Note: the PDK is modified. The flow below ran on IHP SG13G2 with a modified .lib file, in which the cells' delays, pin capacitances and power were randomly rescaled. The results are therefore not those of the original IHP SG13G2. The other PDK files (.lef, .gds, wire RC) are unchanged.

File: config.mk
export PLATFORM = ihp-sg13g2
export DESIGN_NAME = ram_loader
export DESIGN_NICKNAME = d
export VERILOG_FILES = /design/src/rtl/ram_loader_pkg.sv /design/src/rtl/ram_loader_wrap_counter.sv /design/src/rtl/ram_loader.sv
export SDC_FILE = /design/constraint.sdc
export NUM_CORES = 1
export LEC_CHECK = 0
export BUFFER_PORTS_ARGS = -buffer_cell sg13g2_buf_2
export CORE_MARGIN = 25
export CORE_UTILIZATION = 30
export DETAILED_ROUTE_END_ITERATION = 10
export LIB_FILES = /design/modified/sg13g2_stdcell_typ_1p20V_25C.lib
export SLEW_MARGIN = 20
export SYNTH_ARGS = -nofsm -noshare
export SYNTH_HDL_FRONTEND = slang
export SYNTH_SLANG_ARGS = --single-unit
File: constraint.sdc
create_clock -name clock -period 1.7 [get_ports clock]
set_input_delay 0 -clock clock [delete_from_list [all_inputs] [get_ports clock]]
set_output_delay 0 -clock clock [all_outputs]
set_load 0.05 [all_outputs]
File: src/rtl/ram_loader_pkg.sv
// Shared types for the RAM write sequencer.
// Holds the loader FSM state encoding.
package ram_loader_pkg;

  typedef enum logic [1:0] {
    ST_IDLE  = 2'd0,
    ST_FILL  = 2'd1,
    ST_CLEAR = 2'd2,
    ST_DONE  = 2'd3
  } state_t;

endpackage

File: src/rtl/ram_loader_wrap_counter.sv
// wrap_counter: loadable up-counter, wraps modulo 2**WIDTH.
// Ports: clk, rst_n (sync), i_load/i_load_val, i_en, o_count.
module wrap_counter #(
  parameter int WIDTH = 4
) (
  input  logic             clk,
  input  logic             rst_n,
  input  logic             i_load,
  input  logic [WIDTH-1:0] i_load_val,
  input  logic             i_en,
  output logic [WIDTH-1:0] o_count
);

  logic [WIDTH-1:0] r_count;

  always_ff @(posedge clk) begin
    if (!rst_n) begin
      r_count <= '0;
    end else if (i_load) begin
      r_count <= i_load_val;
    end else if (i_en) begin
      r_count <= r_count + 1'b1;
    end
  end

  assign o_count = r_count;

endmodule

File: src/rtl/ram_loader.sv
// ram_loader: stream/zero-fill write sequencer for p_ram.
// Ports: job ctrl (start/clear/abort/base/count), s_* stream, ram_* writes, busy/done/words_written.
import ram_loader_pkg::*;

module ram_loader #(
  parameter int BIT_WIDTH = 4,
  parameter int SEL_WIDTH = 4
) (
  input  logic                 clock,
  input  logic                 reset,
  input  logic                 start,
  input  logic                 clear,
  input  logic                 abort,
  input  logic [SEL_WIDTH-1:0] base,
  input  logic [SEL_WIDTH:0]   count,
  input  logic                 s_valid,
  input  logic [BIT_WIDTH-1:0] s_data,
  output logic                 s_ready,
  output logic [SEL_WIDTH-1:0] ram_address,
  output logic [BIT_WIDTH-1:0] ram_in,
  output logic                 ram_load,
  output logic                 busy,
  output logic                 done,
  output logic [SEL_WIDTH:0]   words_written
);

  localparam logic [SEL_WIDTH:0] ONE = (SEL_WIDTH+1)'(1);

  state_t               r_state;
  logic [SEL_WIDTH:0]   r_remaining;
  logic [SEL_WIDTH-1:0] w_ptr;
  logic                 w_start;
  logic                 w_write;

  assign w_start = (r_state == ST_IDLE) && start;

  // abort wins over a handshake in the same cycle
  assign w_write = !abort &&
                   (((r_state == ST_FILL) && s_valid && s_ready) ||
                    (r_state == ST_CLEAR));

  wrap_counter #(
    .WIDTH (SEL_WIDTH)
  ) u_ptr (
    .clk        (clock),
    .rst_n      (reset),
    .i_load     (w_start),
    .i_load_val (base),
    .i_en       (w_write),
    .o_count    (w_ptr)
  );

  always_ff @(posedge clock) begin
    if (!reset) begin
      r_state       <= ST_IDLE;
      r_remaining   <= '0;
      s_ready       <= 1'b0;
      ram_address   <= '0;
      ram_in        <= '0;
      ram_load      <= 1'b0;
      busy          <= 1'b0;
      done          <= 1'b0;
      words_written <= '0;
    end else begin
      ram_load <= 1'b0;
      done     <= 1'b0;
      unique case (r_state)
        ST_IDLE: begin
          if (start) begin
            r_remaining   <= count;
            words_written <= '0;
            if (count == '0) begin
              r_state <= ST_DONE;
              done    <= 1'b1;
            end else if (clear) begin
              r_state <= ST_CLEAR;
              busy    <= 1'b1;
            end else begin
              r_state <= ST_FILL;
              busy    <= 1'b1;
              s_ready <= 1'b1;
            end
          end
        end
        ST_FILL, ST_CLEAR: begin
          if (abort) begin
            r_state <= ST_IDLE;
            busy    <= 1'b0;
            s_ready <= 1'b0;
          end else if (w_write) begin
            ram_address   <= w_ptr;
            ram_in        <= (r_state == ST_FILL) ? s_data : '0;
            ram_load      <= 1'b1;
            r_remaining   <= r_remaining - ONE;
            words_written <= words_written + ONE;
            // final write: done lines up with its ram_load
            if (r_remaining == ONE) begin
              r_state <= ST_DONE;
              busy    <= 1'b0;
              s_ready <= 1'b0;
              done    <= 1'b1;
            end
          end
        end
        ST_DONE: begin
          r_state <= ST_IDLE;
        end
        default: begin
          r_state <= ST_IDLE;
        end
      endcase
    end
  end

endmodule

File: ihp-sg13g2_excerpts/config.mk
# Excerpt of ihp-sg13g2/config.mk
# A value set with ?= is a default, which the design's own settings replace.
export DONT_USE_CELLS += \
sg13g2_lgcp_1 \
sg13g2_sighold \
sg13g2_slgcp_1 \
sg13g2_dfrbp_2
export CORE_MARGIN ?= 17.5
export PLACE_DENSITY ?= 0.65
export MIN_ROUTING_LAYER    ?= Metal2
export MAX_ROUTING_LAYER    ?= Metal5
File: ihp-sg13g2_excerpts/tech.lef
# Excerpt of ihp-sg13g2/lef/sg13g2_tech.lef
LAYER Metal1
  TYPE ROUTING ;
  DIRECTION HORIZONTAL ;
  PITCH 0.42 ;
  WIDTH 0.16 ;
END Metal1
LAYER Metal2
  TYPE ROUTING ;
  DIRECTION VERTICAL ;
  PITCH 0.48 ;
  WIDTH 0.20 ;
END Metal2
LAYER Metal3
  TYPE ROUTING ;
  DIRECTION HORIZONTAL ;
  PITCH 0.42 ;
  WIDTH 0.20 ;
END Metal3
LAYER Metal4
  TYPE ROUTING ;
  DIRECTION VERTICAL ;
  PITCH 0.48 ;
  WIDTH 0.20 ;
END Metal4
LAYER Metal5
  TYPE ROUTING ;
  DIRECTION HORIZONTAL ;
  PITCH 0.42 ;
  WIDTH 0.20 ;
END Metal5
# Excerpt of ihp-sg13g2/lef/sg13g2_stdcell.lef
SITE CoreSite
  CLASS CORE ;
  SIZE 0.48 BY 3.78 ;
END CoreSite
File: ihp-sg13g2_excerpts/setRC.tcl
# Excerpt of ihp-sg13g2/setRC.tcl
# Resistance in kohm and capacitance in pF, per um of wire. Final timing uses extracted values instead.
set_layer_rc -layer Metal2 -resistance 2.53519E-03 -capacitance 1.69121E-04
set_layer_rc -layer Metal3 -resistance 1.54329E-03 -capacitance 1.82832E-04
set_layer_rc -layer Metal4 -resistance 6.31424E-04 -capacitance 1.66454E-04
set_layer_rc -layer Metal5 -resistance 6.84051E-04 -capacitance 8.57431E-05
set_wire_rc -signal -resistance 2.07259E-03 -capacitance 1.73072E-04
set_wire_rc -clock -resistance 2.48603E-03 -capacitance 1.44812E-04
File: ihp-sg13g2_excerpts/modified/cells.lib
/* modified .lib (not the original values) */
/* Excerpt of the modified library that the flow read. It holds, for a selection of cell families,
   the type with the most total area after synthesis of the first run. It also covers part of the
   worst setup path after layout of the first run. Some of that path's arcs have their delay table,
   with only the index points near the path's slews and loads. Of an arc's conditions, only those
   that set its delay on the path are kept. Further tables are examples, with their first few index
   points only. Other cells, attributes and tables are omitted. */
/* /design/modified/sg13g2_stdcell_typ_1p20V_25C.lib (modified) */
library (sg13g2_stdcell_typ_1p20V_25C) {
  delay_model : table_lookup;
  capacitive_load_unit (1,pf);
  leakage_power_unit : "1pW";
  time_unit : "1ns";
  voltage_unit : "1V";
  nom_voltage : 1.2;
  power_lut_template (POWER_7x7ds1) {
    variable_1 : input_transition_time;
    variable_2 : total_output_net_capacitance;
  }
  lu_table_template (TIMING_DELAY_7x7ds1) {
    variable_1 : input_net_transition;
    variable_2 : total_output_net_capacitance;
  }
  power_lut_template (passive_POWER_7x1ds1) {
    variable_1 : input_transition_time;
  }
  cell (sg13g2_a21oi_1) {
    area : 9.072;
    cell_leakage_power : 131.649;
    pin (Y) {
      direction : "output";
      function : "!((A1*A2)+B1)";
      internal_power () {
        related_pin : "B1";
        rise_power (POWER_7x7ds1) {
          index_1 ("0.0186, 0.0966, 0.174");
          index_2 ("0.001, 0.0234");
          values ( \
            "0.00286621, 0.00343808", \
            "0.00279024, 0.00312001", \
            "0.00298706, 0.00302218" \
          );
        }
      }
    }
    pin (A1) {
      direction : "input";
      capacitance : 0.00253169;
      rise_capacitance : 0.00250817;
      fall_capacitance : 0.00255521;
    }
    pin (A2) {
      direction : "input";
      capacitance : 0.00256157;
      rise_capacitance : 0.00260049;
      fall_capacitance : 0.00252265;
    }
    pin (B1) {
      direction : "input";
      capacitance : 0.00241776;
      rise_capacitance : 0.00247699;
      fall_capacitance : 0.00235854;
    }
  }
  cell (sg13g2_a22oi_1) {
    area : 10.8486;
    pin (Y) {
      direction : "output";
      function : "!((A1*A2)+(B1*B2))";
      timing () {
        related_pin : "A2";
        timing_sense : negative_unate;
        timing_type : combinational;
        when : "(A1 * B1)";
        cell_rise (TIMING_DELAY_7x7ds1) {
          index_1 ("0.0186, 0.0966, 0.174, 0.3294");
          index_2 ("0.001, 0.0234, 0.039, 0.0648");
          values ( \
            "0.064461, 0.201779, 0.295724, 0.451863", \
            "0.0960091, 0.237249, 0.331775, 0.487704", \
            "0.115758, 0.267023, 0.362251, 0.518419", \
            "0.142345, 0.319545, 0.420485, 0.579679" \
          );
        }
        cell_fall (TIMING_DELAY_7x7ds1) {
          index_1 ("0.174, 0.3294");
          index_2 ("0.001, 0.0234");
          values ( \
            "0.104065, 0.224011", \
            "0.13488, 0.280722" \
          );
        }
      }
    }
    pin (A1) {
      direction : "input";
      capacitance : 0.00260703;
      rise_capacitance : 0.00258768;
      fall_capacitance : 0.00262639;
    }
    pin (A2) {
      direction : "input";
      capacitance : 0.00260038;
      rise_capacitance : 0.00264353;
      fall_capacitance : 0.00255724;
    }
    pin (B1) {
      direction : "input";
      capacitance : 0.00255181;
      rise_capacitance : 0.00266704;
      fall_capacitance : 0.00243659;
    }
    pin (B2) {
      direction : "input";
      capacitance : 0.00253293;
      rise_capacitance : 0.00258618;
      fall_capacitance : 0.00247968;
    }
  }
  cell (sg13g2_and2_1) {
    area : 9.072;
    cell_leakage_power : 206.415;
    pin (X) {
      direction : "output";
      function : "(A*B)";
      timing () {
        related_pin : "A";
        timing_sense : positive_unate;
        timing_type : combinational;
        cell_rise (TIMING_DELAY_7x7ds1) {
          index_1 ("0.0186, 0.0966, 0.174");
          index_2 ("0.001, 0.0234, 0.039");
          values ( \
            "0.112706, 0.229639, 0.303934", \
            "0.167428, 0.286017, 0.360182", \
            "0.203339, 0.323331, 0.397882" \
          );
        }
      }
    }
    pin (A) {
      direction : "input";
      capacitance : 0.00312735;
      rise_capacitance : 0.00312958;
      fall_capacitance : 0.00312511;
    }
    pin (B) {
      direction : "input";
      capacitance : 0.00311943;
      rise_capacitance : 0.00318508;
      fall_capacitance : 0.00305377;
    }
  }
  cell (sg13g2_buf_1) {
    area : 7.2576;
    pin (X) {
      direction : "output";
      function : "A";
      timing () {
        related_pin : "A";
        timing_sense : positive_unate;
        timing_type : combinational;
        cell_rise (TIMING_DELAY_7x7ds1) {
          index_1 ("0.0186, 0.0966");
          index_2 ("0.0234, 0.039, 0.0648");
          values ( \
            "0.109549, 0.150946, 0.219278", \
            "0.141767, 0.183231, 0.251455" \
          );
        }
      }
    }
    pin (A) {
      direction : "input";
      capacitance : 0.00201442;
      rise_capacitance : 0.00204053;
      fall_capacitance : 0.0019883;
    }
  }
  cell (sg13g2_buf_16) {
    area : 45.36;
    cell_leakage_power : 1122.17;
    pin (X) {
      direction : "output";
      function : "A";
    }
    pin (A) {
      direction : "input";
      capacitance : 0.0151744;
      rise_capacitance : 0.0154289;
      fall_capacitance : 0.01492;
    }
  }
  cell (sg13g2_dfrbpq_1) {
    area : 48.9888;
    cell_leakage_power : 408.413;
    pin (Q) {
      direction : "output";
      function : "IQ";
      timing () {
        related_pin : "CLK";
        timing_sense : non_unate;
        timing_type : rising_edge;
        cell_rise (TIMING_DELAY_7x7ds1) {
          index_1 ("0.0186, 0.0966");
          index_2 ("0.001, 0.0234, 0.039");
          values ( \
            "0.176633, 0.250358, 0.299305", \
            "0.219088, 0.293463, 0.342541" \
          );
        }
      }
    }
    pin (CLK) {
      direction : "input";
      capacitance : 0.00276968;
      rise_capacitance : 0.00296935;
      fall_capacitance : 0.00253673;
      internal_power () {
        rise_power (passive_POWER_7x1ds1) {
          index_1 ("0.0186, 0.0966");
          values ( \
            "0.01889, 0.0182295" \
          );
        }
      }
    }
    pin (D) {
      direction : "input";
      capacitance : 0.00141962;
      rise_capacitance : 0.00140953;
      fall_capacitance : 0.00142972;
    }
    pin (RESET_B) {
      direction : "input";
      capacitance : 0.00508666;
      rise_capacitance : 0.00509659;
      fall_capacitance : 0.00507838;
    }
    ff (IQ,IQN) {
      clear : "RESET_B'";
      clocked_on : "CLK";
      next_state : "D";
    }
  }
  cell (sg13g2_inv_1) {
    area : 5.4432;
    cell_leakage_power : 97.0249;
    pin (Y) {
      direction : "output";
      function : "!(A)";
      timing () {
        related_pin : "A";
        timing_sense : negative_unate;
        timing_type : combinational;
        cell_rise (TIMING_DELAY_7x7ds1) {
          index_1 ("0.0186, 0.0966, 0.174");
          index_2 ("0.001, 0.0234, 0.039");
          values ( \
            "0.0285849, 0.118007, 0.17811", \
            "0.0553684, 0.177057, 0.239555", \
            "0.0687484, 0.223832, 0.293619" \
          );
        }
      }
    }
    pin (A) {
      direction : "input";
      capacitance : 0.00364166;
      rise_capacitance : 0.00370738;
      fall_capacitance : 0.00357595;
    }
  }
  cell (sg13g2_mux2_1) {
    area : 18.144;
    cell_leakage_power : 234.022;
    pin (X) {
      direction : "output";
      function : "(!S*A0)+(S*A1)";
      timing () {
        related_pin : "A0";
        timing_sense : positive_unate;
        timing_type : combinational;
        cell_rise (TIMING_DELAY_7x7ds1) {
          index_1 ("0.0186, 0.0966, 0.174");
          index_2 ("0.001, 0.0234");
          values ( \
            "0.0816506, 0.154637", \
            "0.118354, 0.191684", \
            "0.14333, 0.217583" \
          );
        }
      }
    }
    pin (A0) {
      direction : "input";
      capacitance : 0.00264152;
      rise_capacitance : 0.00268186;
      fall_capacitance : 0.00260118;
    }
    pin (A1) {
      direction : "input";
      capacitance : 0.00274038;
      rise_capacitance : 0.00278056;
      fall_capacitance : 0.0027002;
    }
    pin (S) {
      direction : "input";
      capacitance : 0.00479779;
      rise_capacitance : 0.00484176;
      fall_capacitance : 0.00475383;
    }
  }
  cell (sg13g2_nand2_1) {
    area : 7.2576;
    cell_leakage_power : 71.4961;
    pin (Y) {
      direction : "output";
      function : "!(A*B)";
      timing () {
        related_pin : "A";
        timing_sense : negative_unate;
        timing_type : combinational;
        cell_rise (TIMING_DELAY_7x7ds1) {
          index_1 ("0.0186, 0.0966, 0.174");
          index_2 ("0.001, 0.0234, 0.039");
          values ( \
            "0.025217, 0.0964149, 0.144407", \
            "0.0485132, 0.143759, 0.193463", \
            "0.060139, 0.181272, 0.236912" \
          );
        }
      }
    }
    pin (A) {
      direction : "input";
      capacitance : 0.00279935;
      rise_capacitance : 0.00283981;
      fall_capacitance : 0.00275889;
    }
    pin (B) {
      direction : "input";
      capacitance : 0.00288878;
      rise_capacitance : 0.00300315;
      fall_capacitance : 0.00277439;
    }
  }
  cell (sg13g2_nor2_1) {
    area : 7.2576;
    cell_leakage_power : 68.8265;
    pin (Y) {
      direction : "output";
      function : "!(A+B)";
    }
    pin (A) {
      direction : "input";
      capacitance : 0.00392248;
      rise_capacitance : 0.00388571;
      fall_capacitance : 0.00395924;
    }
    pin (B) {
      direction : "input";
      capacitance : 0.00376559;
      rise_capacitance : 0.00386067;
      fall_capacitance : 0.00367049;
    }
  }
  cell (sg13g2_nor2b_2) {
    area : 12.7008;
    pin (Y) {
      direction : "output";
      function : "!(A+!B_N)";
      timing () {
        related_pin : "A";
        timing_sense : negative_unate;
        timing_type : combinational;
        cell_fall (TIMING_DELAY_7x7ds1) {
          index_1 ("0.0966, 0.174");
          index_2 ("0.001, 0.0468, 0.078");
          values ( \
            "0.0640517, 0.199532, 0.263124", \
            "0.0805567, 0.256163, 0.330479" \
          );
        }
      }
    }
    pin (A) {
      direction : "input";
      capacitance : 0.00731643;
      rise_capacitance : 0.00751809;
      fall_capacitance : 0.00711478;
    }
    pin (B_N) {
      direction : "input";
      capacitance : 0.00345781;
      rise_capacitance : 0.00351528;
      fall_capacitance : 0.00340034;
    }
  }
  cell (sg13g2_nor4_2) {
    area : 21.7728;
    pin (Y) {
      direction : "output";
      function : "!(A+B+C+D)";
      timing () {
        related_pin : "B";
        timing_sense : negative_unate;
        timing_type : combinational;
        cell_rise (TIMING_DELAY_7x7ds1) {
          index_1 ("0.0966, 0.174, 0.3294");
          index_2 ("0.001, 0.0468");
          values ( \
            "0.214788, 0.66489", \
            "0.241703, 0.699501", \
            "0.278787, 0.765133" \
          );
        }
      }
    }
    pin (A) {
      direction : "input";
      capacitance : 0.00742896;
      rise_capacitance : 0.00734313;
      fall_capacitance : 0.00751477;
    }
    pin (B) {
      direction : "input";
      capacitance : 0.00737514;
      rise_capacitance : 0.00735275;
      fall_capacitance : 0.00739751;
    }
    pin (C) {
      direction : "input";
      capacitance : 0.00731696;
      rise_capacitance : 0.00735319;
      fall_capacitance : 0.00728072;
    }
    pin (D) {
      direction : "input";
      capacitance : 0.00713882;
      rise_capacitance : 0.0073771;
      fall_capacitance : 0.00690055;
    }
  }
  cell (sg13g2_o21ai_1) {
    area : 9.072;
    cell_leakage_power : 102.578;
    pin (Y) {
      direction : "output";
      function : "!((A1+A2)*B1)";
      timing () {
        related_pin : "A1";
        timing_sense : negative_unate;
        timing_type : combinational;
        cell_rise (TIMING_DELAY_7x7ds1) {
          index_1 ("0.0186, 0.0966");
          index_2 ("0.001, 0.0234, 0.039");
          values ( \
            "0.0668415, 0.223627, 0.330984", \
            "0.0953483, 0.256032, 0.363672" \
          );
        }
      }
      internal_power () {
        related_pin : "B1";
        rise_power (POWER_7x7ds1) {
          index_1 ("0.0186, 0.0966");
          index_2 ("0.001, 0.0234");
          values ( \
            "0.00184697, 0.00240706", \
            "0.00167971, 0.00214965" \
          );
        }
      }
    }
    pin (A1) {
      direction : "input";
      capacitance : 0.00357384;
      rise_capacitance : 0.00367203;
      fall_capacitance : 0.00347566;
    }
    pin (A2) {
      direction : "input";
      capacitance : 0.00354104;
      rise_capacitance : 0.00373919;
      fall_capacitance : 0.00334288;
    }
    pin (B1) {
      direction : "input";
      capacitance : 0.00340221;
      rise_capacitance : 0.0034976;
      fall_capacitance : 0.00330682;
    }
  }
  cell (sg13g2_or4_1) {
    area : 14.5152;
    cell_leakage_power : 119.145;
    pin (X) {
      direction : "output";
      function : "(A+B+C+D)";
      timing () {
        related_pin : "A";
        timing_sense : positive_unate;
        timing_type : combinational;
        cell_rise (TIMING_DELAY_7x7ds1) {
          index_1 ("0.0186, 0.0966");
          index_2 ("0.001, 0.0234");
          values ( \
            "0.062146, 0.126216", \
            "0.10178, 0.165709" \
          );
        }
      }
    }
    pin (A) {
      direction : "input";
      capacitance : 0.00253609;
      rise_capacitance : 0.002549;
      fall_capacitance : 0.00252319;
    }
    pin (B) {
      direction : "input";
      capacitance : 0.00244721;
      rise_capacitance : 0.00248161;
      fall_capacitance : 0.00241282;
    }
    pin (C) {
      direction : "input";
      capacitance : 0.0024151;
      rise_capacitance : 0.00246506;
      fall_capacitance : 0.00236515;
    }
    pin (D) {
      direction : "input";
      capacitance : 0.00233464;
      rise_capacitance : 0.00243684;
      fall_capacitance : 0.00223245;
    }
  }
  cell (sg13g2_tiehi) {
    area : 7.2576;
    cell_leakage_power : 87.0991;
    pin (L_HI) {
      direction : "output";
      function : "1";
    }
  }
  cell (sg13g2_xnor2_1) {
    area : 14.5152;
    cell_leakage_power : 223.982;
    pin (Y) {
      direction : "output";
      function : "!(A^B)";
      timing () {
        related_pin : "A";
        timing_sense : non_unate;
        timing_type : combinational;
        cell_rise (TIMING_DELAY_7x7ds1) {
          index_1 ("0.0186, 0.0966");
          index_2 ("0.001, 0.0234, 0.039");
          values ( \
            "0.0500444, 0.171502, 0.254239", \
            "0.0753828, 0.201096, 0.284169" \
          );
        }
      }
    }
    pin (A) {
      direction : "input";
      capacitance : 0.00635262;
      rise_capacitance : 0.00639013;
      fall_capacitance : 0.00631512;
    }
    pin (B) {
      direction : "input";
      capacitance : 0.00574979;
      rise_capacitance : 0.00577386;
      fall_capacitance : 0.00572572;
    }
  }
}
The following results are with the modified .lib, not the original.
======== Cells and area after synthesis of the first run, for the excerpt's cell types ========
cells by type
  library cell                   number  area (um2)
  dfrbpq_1                       28      1,371.7
  o21ai_1                        22      199.6
  a21oi_1                        18      163.3
  nand2_1                        16      116.1
  buf_16                         2       90.7
  a22oi_1                        8       86.8
  nor2_1                         11      79.8
  or4_1                          5       72.6
  inv_1                          12      65.3
  and2_1                         6       54.4
  mux2_1                         3       54.4
  buf_1                          7       50.8
  nor2b_2                        3       38.1
  nor4_2                         1       21.8
  xnor2_1                        1       14.5
  tiehi                          1       7.3
  types not in the excerpt (18)  59      718.5
  all cells                      203     3,205.7

======== Worst setup path after layout of the first run, arc by arc ========
With extracted wires. A load is pins plus wire; the timer also models wire resistance, so a delay can differ from the table's value at that load.
launch
  path type ............................... register to register
  launch clock arrival .................... 0.1862 ns
arcs
  library cell  arc       edges         wire delay to the input (ns)  input slew (ns)  load (pF)  cell delay (ns)  output arrival (ns)
  dfrbpq_1      CLK to Q  rise to rise  0.0000                        0.0482           0.0183     0.2499           0.4361
  buf_1         A to X    rise to rise  0.0000                        0.0927           0.0426     0.1906           0.6267
  nor2b_2       A to Y    rise to fall  0.0007                        0.1694           0.0341     0.2046           0.8320
  a22oi_1       A2 to Y   fall to rise  0.0002                        0.1571           0.0271     0.2829           1.1150
  a22oi_1       A2 to Y   rise to fall  0.0003                        0.2681           0.0092     0.1724           1.2878
  nor4_2        B to Y    fall to rise  0.0001                        0.1096           0.0027     0.2357           1.5235
at the end point
  arrival ................................. 1.5235 ns
  required time ........................... 1.7100 ns
  slack ................................... 0.1864 ns

The following results are with the modified .lib, not the original.
==> results of run 1 <==
power breakdown:
part	internal (mW)	total (mW)	switching, mW
combinational	0.131	0.263	0.132
clock	0.147	0.286	0.138
sequential	1.59	1.61	0.0218
timing repair:
action                                  in CTS  in global routing
endpoints found under the hold margin        1                  0
hold buffers                                 1                  0
endpoints found under the setup margin       0                  0
cells by family (layout without fill, tap and decap cells):
family / Yosys count / in the layout / synth area share (%)
simple gates: 79 / 79 / 24.17
compound gates: 64 / 64 / 20.99
flops: 28 / 28 / 42.79
buf+inv: 26 / 75 / 9.226
mux: 3 / 3 / 1.698
xor+xnor: 2 / 2 / 0.9056
other cells: 1 / 28 / 0.2264
per-layer routing:
metal	vias up	routed length, um
Metal5	-	2
Metal1	889	-
Metal3	44	3138
Metal4	2	227
Metal2	765	3616
through the flow:
step / worst slack, ns / hold WS [ns]
2_1_floorplan: 0.3077 / 0.1306
3_3_place_gp: 0.2428 / 0.2009
3_5_place_dp: 0.2489 / 0.2029
4_1_cts: 0.2301 / 0.002729
5_1_grt: 0.02059 / 0.006255
6_report: 0.1864 / 0.01003
layout by cell type, fill, tap and decap left out:
| cell type | count |
|---|---|
| buf_2 | 37 |
| dfrbpq_1 | 28 |
| tiehi | 28 |
| o21ai_1 | 22 |
| buf_1 | 20 |
| a21oi_1 | 18 |
| nand2_1 | 16 |
| inv_1 | 12 |
| nand3_1 | 11 |
| nor2_1 | 11 |
| a221oi_1 | 10 |
| a22oi_1 | 8 |
| nand4_1 | 7 |
| and2_1 | 6 |
| or4_1 | 5 |
| a21o_1 | 5 |
| buf_4 | 5 |
| and3_1 | 4 |
| nor2b_2 | 3 |
| nor2b_1 | 3 |
| mux2_1 | 3 |
| nor3_1 | 3 |
| nor3_2 | 2 |
| nand2b_1 | 2 |
| xor2_1 | 1 |
| or2_1 | 1 |
| xnor2_1 | 1 |
| a21oi_2 | 1 |
| nor4_1 | 1 |
| nor4_2 | 1 |
| nand3b_1 | 1 |
| and4_1 | 1 |
| or3_1 | 1 |
| dlygate4sd3_1 | 1 |
cell type report:
class | instances | area [um^2]
clock buffer | 5 | 72.58
fill | 665 | 6354
inverter | 12 | 65.32
multi-input combinational | 148 | 1531
sequential | 28 | 1372
tie | 28 | 203.2
timing repair buffer | 58 | 497.1
worst max-delay path: cells and delay by family (launching register included):
kind | cells | cell delay [ns]
compound gates | 2 | 0.45
simple gates | 2 | 0.44
flops | 1 | 0.25
buf+inv | 1 | 0.19
how the worst max path moves through the flow:
stage / endpoint / slack (ns) / depth (start not counted)
after floorplan: words_written[4] / 0.31 / 6
after detailed placement: u_ptr.o_count[3] / 0.25 / 7
after CTS: u_ptr.o_count[3] / 0.23 / 7
after global placement: words_written[4] / 0.24 / 6
final: r_remaining[4] / 0.19 / 5
after global routing: r_remaining[0] / 0.02 / 6
synth_stat cells, types with 3 or more instances:
cell type | n | area, um^2
dfrbpq_1 | 28 | 1372
o21ai_1 | 22 | 199.6
a21oi_1 | 18 | 163.3
nand2_1 | 16 | 116.1
inv_1 | 12 | 65.32
nand3_1 | 11 | 99.79
nor2_1 | 11 | 79.83
a221oi_1 | 10 | 145.2
a22oi_1 | 8 | 86.79
buf_1 | 7 | 50.80
nand4_1 | 7 | 76.20
and2_1 | 6 | 54.43
a21o_1 | 5 | 63.50
or4_1 | 5 | 72.58
and3_1 | 4 | 50.80
buf_8 | 3 | 70.76
mux2_1 | 3 | 54.43
nor2b_1 | 3 | 27.22
nor2b_2 | 3 | 38.10
nor3_1 | 3 | 27.22
flip-flops by register name (all words and copies together), names as in the netlist, 2 cells and up:
| signal | flops |
|---|---|
| r_state | 2 |
| ram_address | 4 |
| words_written | 5 |
| ram_in | 4 |
| r_remaining | 5 |
| u_ptr.o_count | 4 |
==> impl_metrics.env, run 1 <==
export IMPL_status="complete, no violations"
export IMPL_yosysWarnings=1
export IMPL_end_kind="register"
export IMPL_cp_start_kind="register"
export IMPL_drv_slew=0
export IMPL_ant_nets=0
export IMPL_grt_pass1_vias=1803
export IMPL_globalRoutemetal3Util_pct=6.672
export IMPL_slowest_delay_ns=0.28
export IMPL_dp_cells=273
export IMPL_tns_ns=0
export IMPL_grt_busiest_layer="Metal2"
export IMPL_rr_startpoint="r_state[1]"
export IMPL_htree_levels=2
export IMPL_final_cells=279
export IMPL_hp_start="s_data[0]"
export IMPL_clk_pin_slew_ns=0.05
export IMPL_grt_max_degree=9
export IMPL_vias=1700
export IMPL_hpwl_um=5570
export IMPL_clock_sinks=28
export IMPL_finalCriticalPeriod_ns=1.514
export IMPL_gp_congestion=0.4829
export IMPL_area_growth_pct=16.69
export IMPL_n_antenna_cell=0
export IMPL_holdPathEnd="ram_in[0]"
export IMPL_crit_path_start="r_state[1]"
export IMPL_rsz0062_at_grt="no"
export IMPL_yosysSeqAreaShare_pct=42.79
export IMPL_cts_root_buf="buf_4"
export IMPL_fmax_ghz=0.6607
export IMPL_reg2regPathDepth=5
export IMPL_die_y_um=153.4
export IMPL_cp_data_required_time_ns=1.71
export IMPL_routed_wirelength_um=6984
export IMPL_hold_viol_final=0
export IMPL_clk_latency_ns=0.19
export IMPL_min_path_cells=3
export IMPL_powerDensity_nw_per_um2=578.4
export IMPL_syn_avg_cell_area_um2=15.79
export IMPL_initial_core_util_pct=31.76
export IMPL_cts_tree="done"
export IMPL_grt_pass1_wl_um=11320
export IMPL_postCtsSetupRepairBufs=0
export IMPL_wl_per_cell_um=25.03
export IMPL_numCtsBuffers=5
export IMPL_overflow=0
export IMPL_core_area_um2=10100
export IMPL_setup_viol=0
export IMPL_nWellTaps=0
export IMPL_leakagePower_nw=586.1
export IMPL_peakVddDrop_uv=3168
export IMPL_avgViaCountPerCell=6.093
export IMPL_use_metal2_pct=10.62
export IMPL_grt_total_usage_pct=4.227
export IMPL_die_w_um=153.4
export IMPL_worstMarginPinSlew_ns=0.3878
export IMPL_drv_fanout=0
export IMPL_slew_limit_headroom_pct=84.53
export IMPL_path_cells="buf_1 -> nor2b_2 -> a22oi_1 -> a22oi_1 -> nor4_2"
export IMPL_worstPathMaxFanout=7
export IMPL_grt_antenna_before_repair=0
export IMPL_drc=0
export IMPL_fin_area_um2=3741
export IMPL_dieArea_um2=23520
export IMPL_r2r_end="r_remaining[4]"
export IMPL_fin_crit_sh_pct=89.03
export IMPL_p_total_mw=2.164
export IMPL_ys_types=34
export IMPL_metal4_usage_pct=0.05753
export IMPL_first_iter_violations=95
export IMPL_io_pins=36
export IMPL_cpMostUsedCell="a22oi_1"
export IMPL_finalNetCount=300
export IMPL_first_pass_iters=4
export IMPL_synth_seq_cells=28
export IMPL_ys_flop_type="dfrbpq_1"
export IMPL_syn_area_um2=3206
export IMPL_arrival_ns=1.52
export IMPL_clock_path_buffers=2
export IMPL_critPathKind="reg2reg"
export IMPL_hold_class="in2reg"
export IMPL_placed_area_um2=3652
export IMPL_reg2reg_slack_ns=0.19
export IMPL_ctsResizeCount=0
export IMPL_fin_skew_ns=0.005783
export IMPL_post_route_util_pct=37.06
export IMPL_std_cell_rows=26
export IMPL_syn_instance_count=203
export IMPL_worst_path_max_delay_cell="a22oi_1"
export IMPL_drive_gt1_share_pct=17.56
export IMPL_max_cap_viol_count=0
export IMPL_port_buffers=35
Power figures use the tool's default switching activity.
==> run 2: changes to the inputs <==
--- a/config.mk
+++ b/config.mk
@@ -7,9 +7,10 @@
 export LEC_CHECK = 0
 export BUFFER_PORTS_ARGS = -buffer_cell sg13g2_buf_2
 export CORE_MARGIN = 25
-export CORE_UTILIZATION = 30
+export CORE_UTILIZATION = 56
 export DETAILED_ROUTE_END_ITERATION = 10
 export LIB_FILES = /design/modified/sg13g2_stdcell_typ_1p20V_25C.lib
+export PLACE_DENSITY = 0.81
 export SLEW_MARGIN = 20
 export SYNTH_ARGS = -nofsm -noshare
 export SYNTH_HDL_FRONTEND = slang
The following results are with the modified .lib, not the original.
==> run 2 against run 1 <==
Net effect:
- die area decreased by 33%
- maximum frequency is 0.62% lower
- non-clock buffer count shrank 1
==> impl_metrics.env, run 2 (synthesis results as in run 1) <==
export IMPL_status="complete, no violations"
export IMPL_cts_tree="done"
export IMPL_gp_congestion=0.5264
export IMPL_grt_pass1_wl_um=10300
export IMPL_nWellTaps=0
export IMPL_grt_max_degree=9
export IMPL_layout_common_cells="buf_2, dfrbpq_1, tiehi"
export IMPL_core_area_um2=5378
export IMPL_multi_input_area_um2=1531
export IMPL_arrival_ns=1.53
export IMPL_avgViaCountPerCell=5.971
export IMPL_dieArea_um2=15790
export IMPL_reg2reg_slack_ns=0.18
export IMPL_finalCriticalPeriod_ns=1.523
export IMPL_drive_gt1_share_pct=16.91
export IMPL_grt_antenna_before_repair=0
export IMPL_fin_skew_ns=0.001997
export IMPL_drv_fanout=0
export IMPL_grt_total_usage_pct=5.747
export IMPL_ant_nets=0
export IMPL_reg_largest_list="r_remaining: 5 flops, words_written: 5 flops"
export IMPL_crit_path_start="r_state[1]"
export IMPL_fin_crit_sh_pct=89.59
export IMPL_r2r_end="r_remaining[4]"
export IMPL_ctsHoldBuffers=0
export IMPL_cp_start_kind="register"
export IMPL_drv_slew=0
export IMPL_drc=0
export IMPL_clk_pin_slew_ns=0.04
export IMPL_hpwl_um=5243
export IMPL_clock_path_buffers=2
export IMPL_fill_cells=285
export IMPL_setup_viol=0
export IMPL_io_pins=36
export IMPL_postLayoutSetupSlackWorst_ns=0.1770
export IMPL_rsz0062_at_grt="no"
export IMPL_grt_pass1_vias=1647
export IMPL_worstMarginPinSlew_ns=0.4355
export IMPL_routed_wirelength_um=6517
export IMPL_cp_data_required_time_ns=1.71
export IMPL_hold_viol_final=0
export IMPL_area_growth_pct=16.07
export IMPL_seqCellArea_um2=1372
export IMPL_rr_startpoint="r_state[1]"
export IMPL_finalNetCount=299
export IMPL_max_cap_viol_count=0
export IMPL_fmax_ghz=0.6566
export IMPL_overflow=0
export IMPL_ctsResizeCount=0
export IMPL_clock_sinks=28
export IMPL_end_kind="register"
export IMPL_initial_core_util_pct=59.62
export IMPL_n_antenna_cell=0
export IMPL_vias=1660
export IMPL_peakVddDrop_uv=5938
export IMPL_first_pass_iters=4
export IMPL_place_ws_ns=0.2210
export IMPL_wl_per_cell_um=23.44
export IMPL_tns_ns=0
export IMPL_powerDensity_nw_per_um2=579.2
export IMPL_crit_end="r_remaining[4]"
export IMPL_clk_latency_ns=0.18
export IMPL_first_iter_violations=93
export IMPL_postCtsSetupRepairBufs=0
export IMPL_reg2regPathDepth=5
export IMPL_cts_root_buf="buf_4"
export IMPL_numCtsBuffers=5
export IMPL_final_common_cell="buf_2"
export IMPL_htree_levels=2
export IMPL_worstPathMaxFanout=8
export IMPL_hold_class="in2reg"
export IMPL_slew_limit_headroom_pct=82.63
export IMPL_critPathKind="reg2reg"
export IMPL_std_cell_rows=19
export IMPL_die_w_um=125.7
export IMPL_die_y_um=125.7
export IMPL_port_buffers=35
export IMPL_leakagePower_nw=148.9
-- run 2: how the worst min path moves through the flow --
| stage | from | slack [ns] | end | cells past startpoint |
|---|---|---|---|---|
| floorplan | s_data[0] | 0.13 | ram_in[0] | 2 |
| global placement | s_data[1] | 0.20 | ram_in[1] | 3 |
| detailed placement | s_data[0] | 0.20 | ram_in[0] | 3 |
| CTS | s_data[0] | 0.002 | ram_in[0] | 3 |
| global route | s_data[3] | 0.0001 | ram_in[3] | 3 |
| finish | s_data[2] | 0.01 | ram_in[2] | 3 |
-- run 2: through the flow --
stage                     utilization, %  hold WS [ns]  std cells  area (um^2)  power, mW
after floorplan                        -        0.1306        230         3402      1.845
after global placement             67.85        0.1974        273         3649      1.885
final                              69.20       0.01038        278         3721      2.155
after global routing               69.20    0.00009767        278         3721      2.211
after detailed placement           67.85        0.2020        273         3649      1.891
after CTS                          69.20      0.002310        278         3721      2.158
-- run 2: area by class of cell --
cell class                 count  area share, %
sequential                    28          36.86
timing repair buffer          57          12.82
clock buffer                   5          1.950
inverter                      12          1.755
tie                           28          5.461
multi-input combinational    148          41.15
-- run 2: critical path: stages, from the launching register on --
cell      delay, ns
dfrbpq_1       0.28
buf_1          0.18
nor2b_2        0.17
a22oi_1        0.31
a22oi_1        0.18
nor4_2         0.23
-- run 2: per-layer routing --
metal,wire [um],track usage [%]
Metal5,0,0
Metal4,187,0
Metal3,2775,8.733
Metal2,3554,14.98
-- run 2: power by group --
group          switching [mW]  internal, mW
Sequential             0.0228          1.59
Clock                   0.132         0.147
Combinational           0.131         0.129
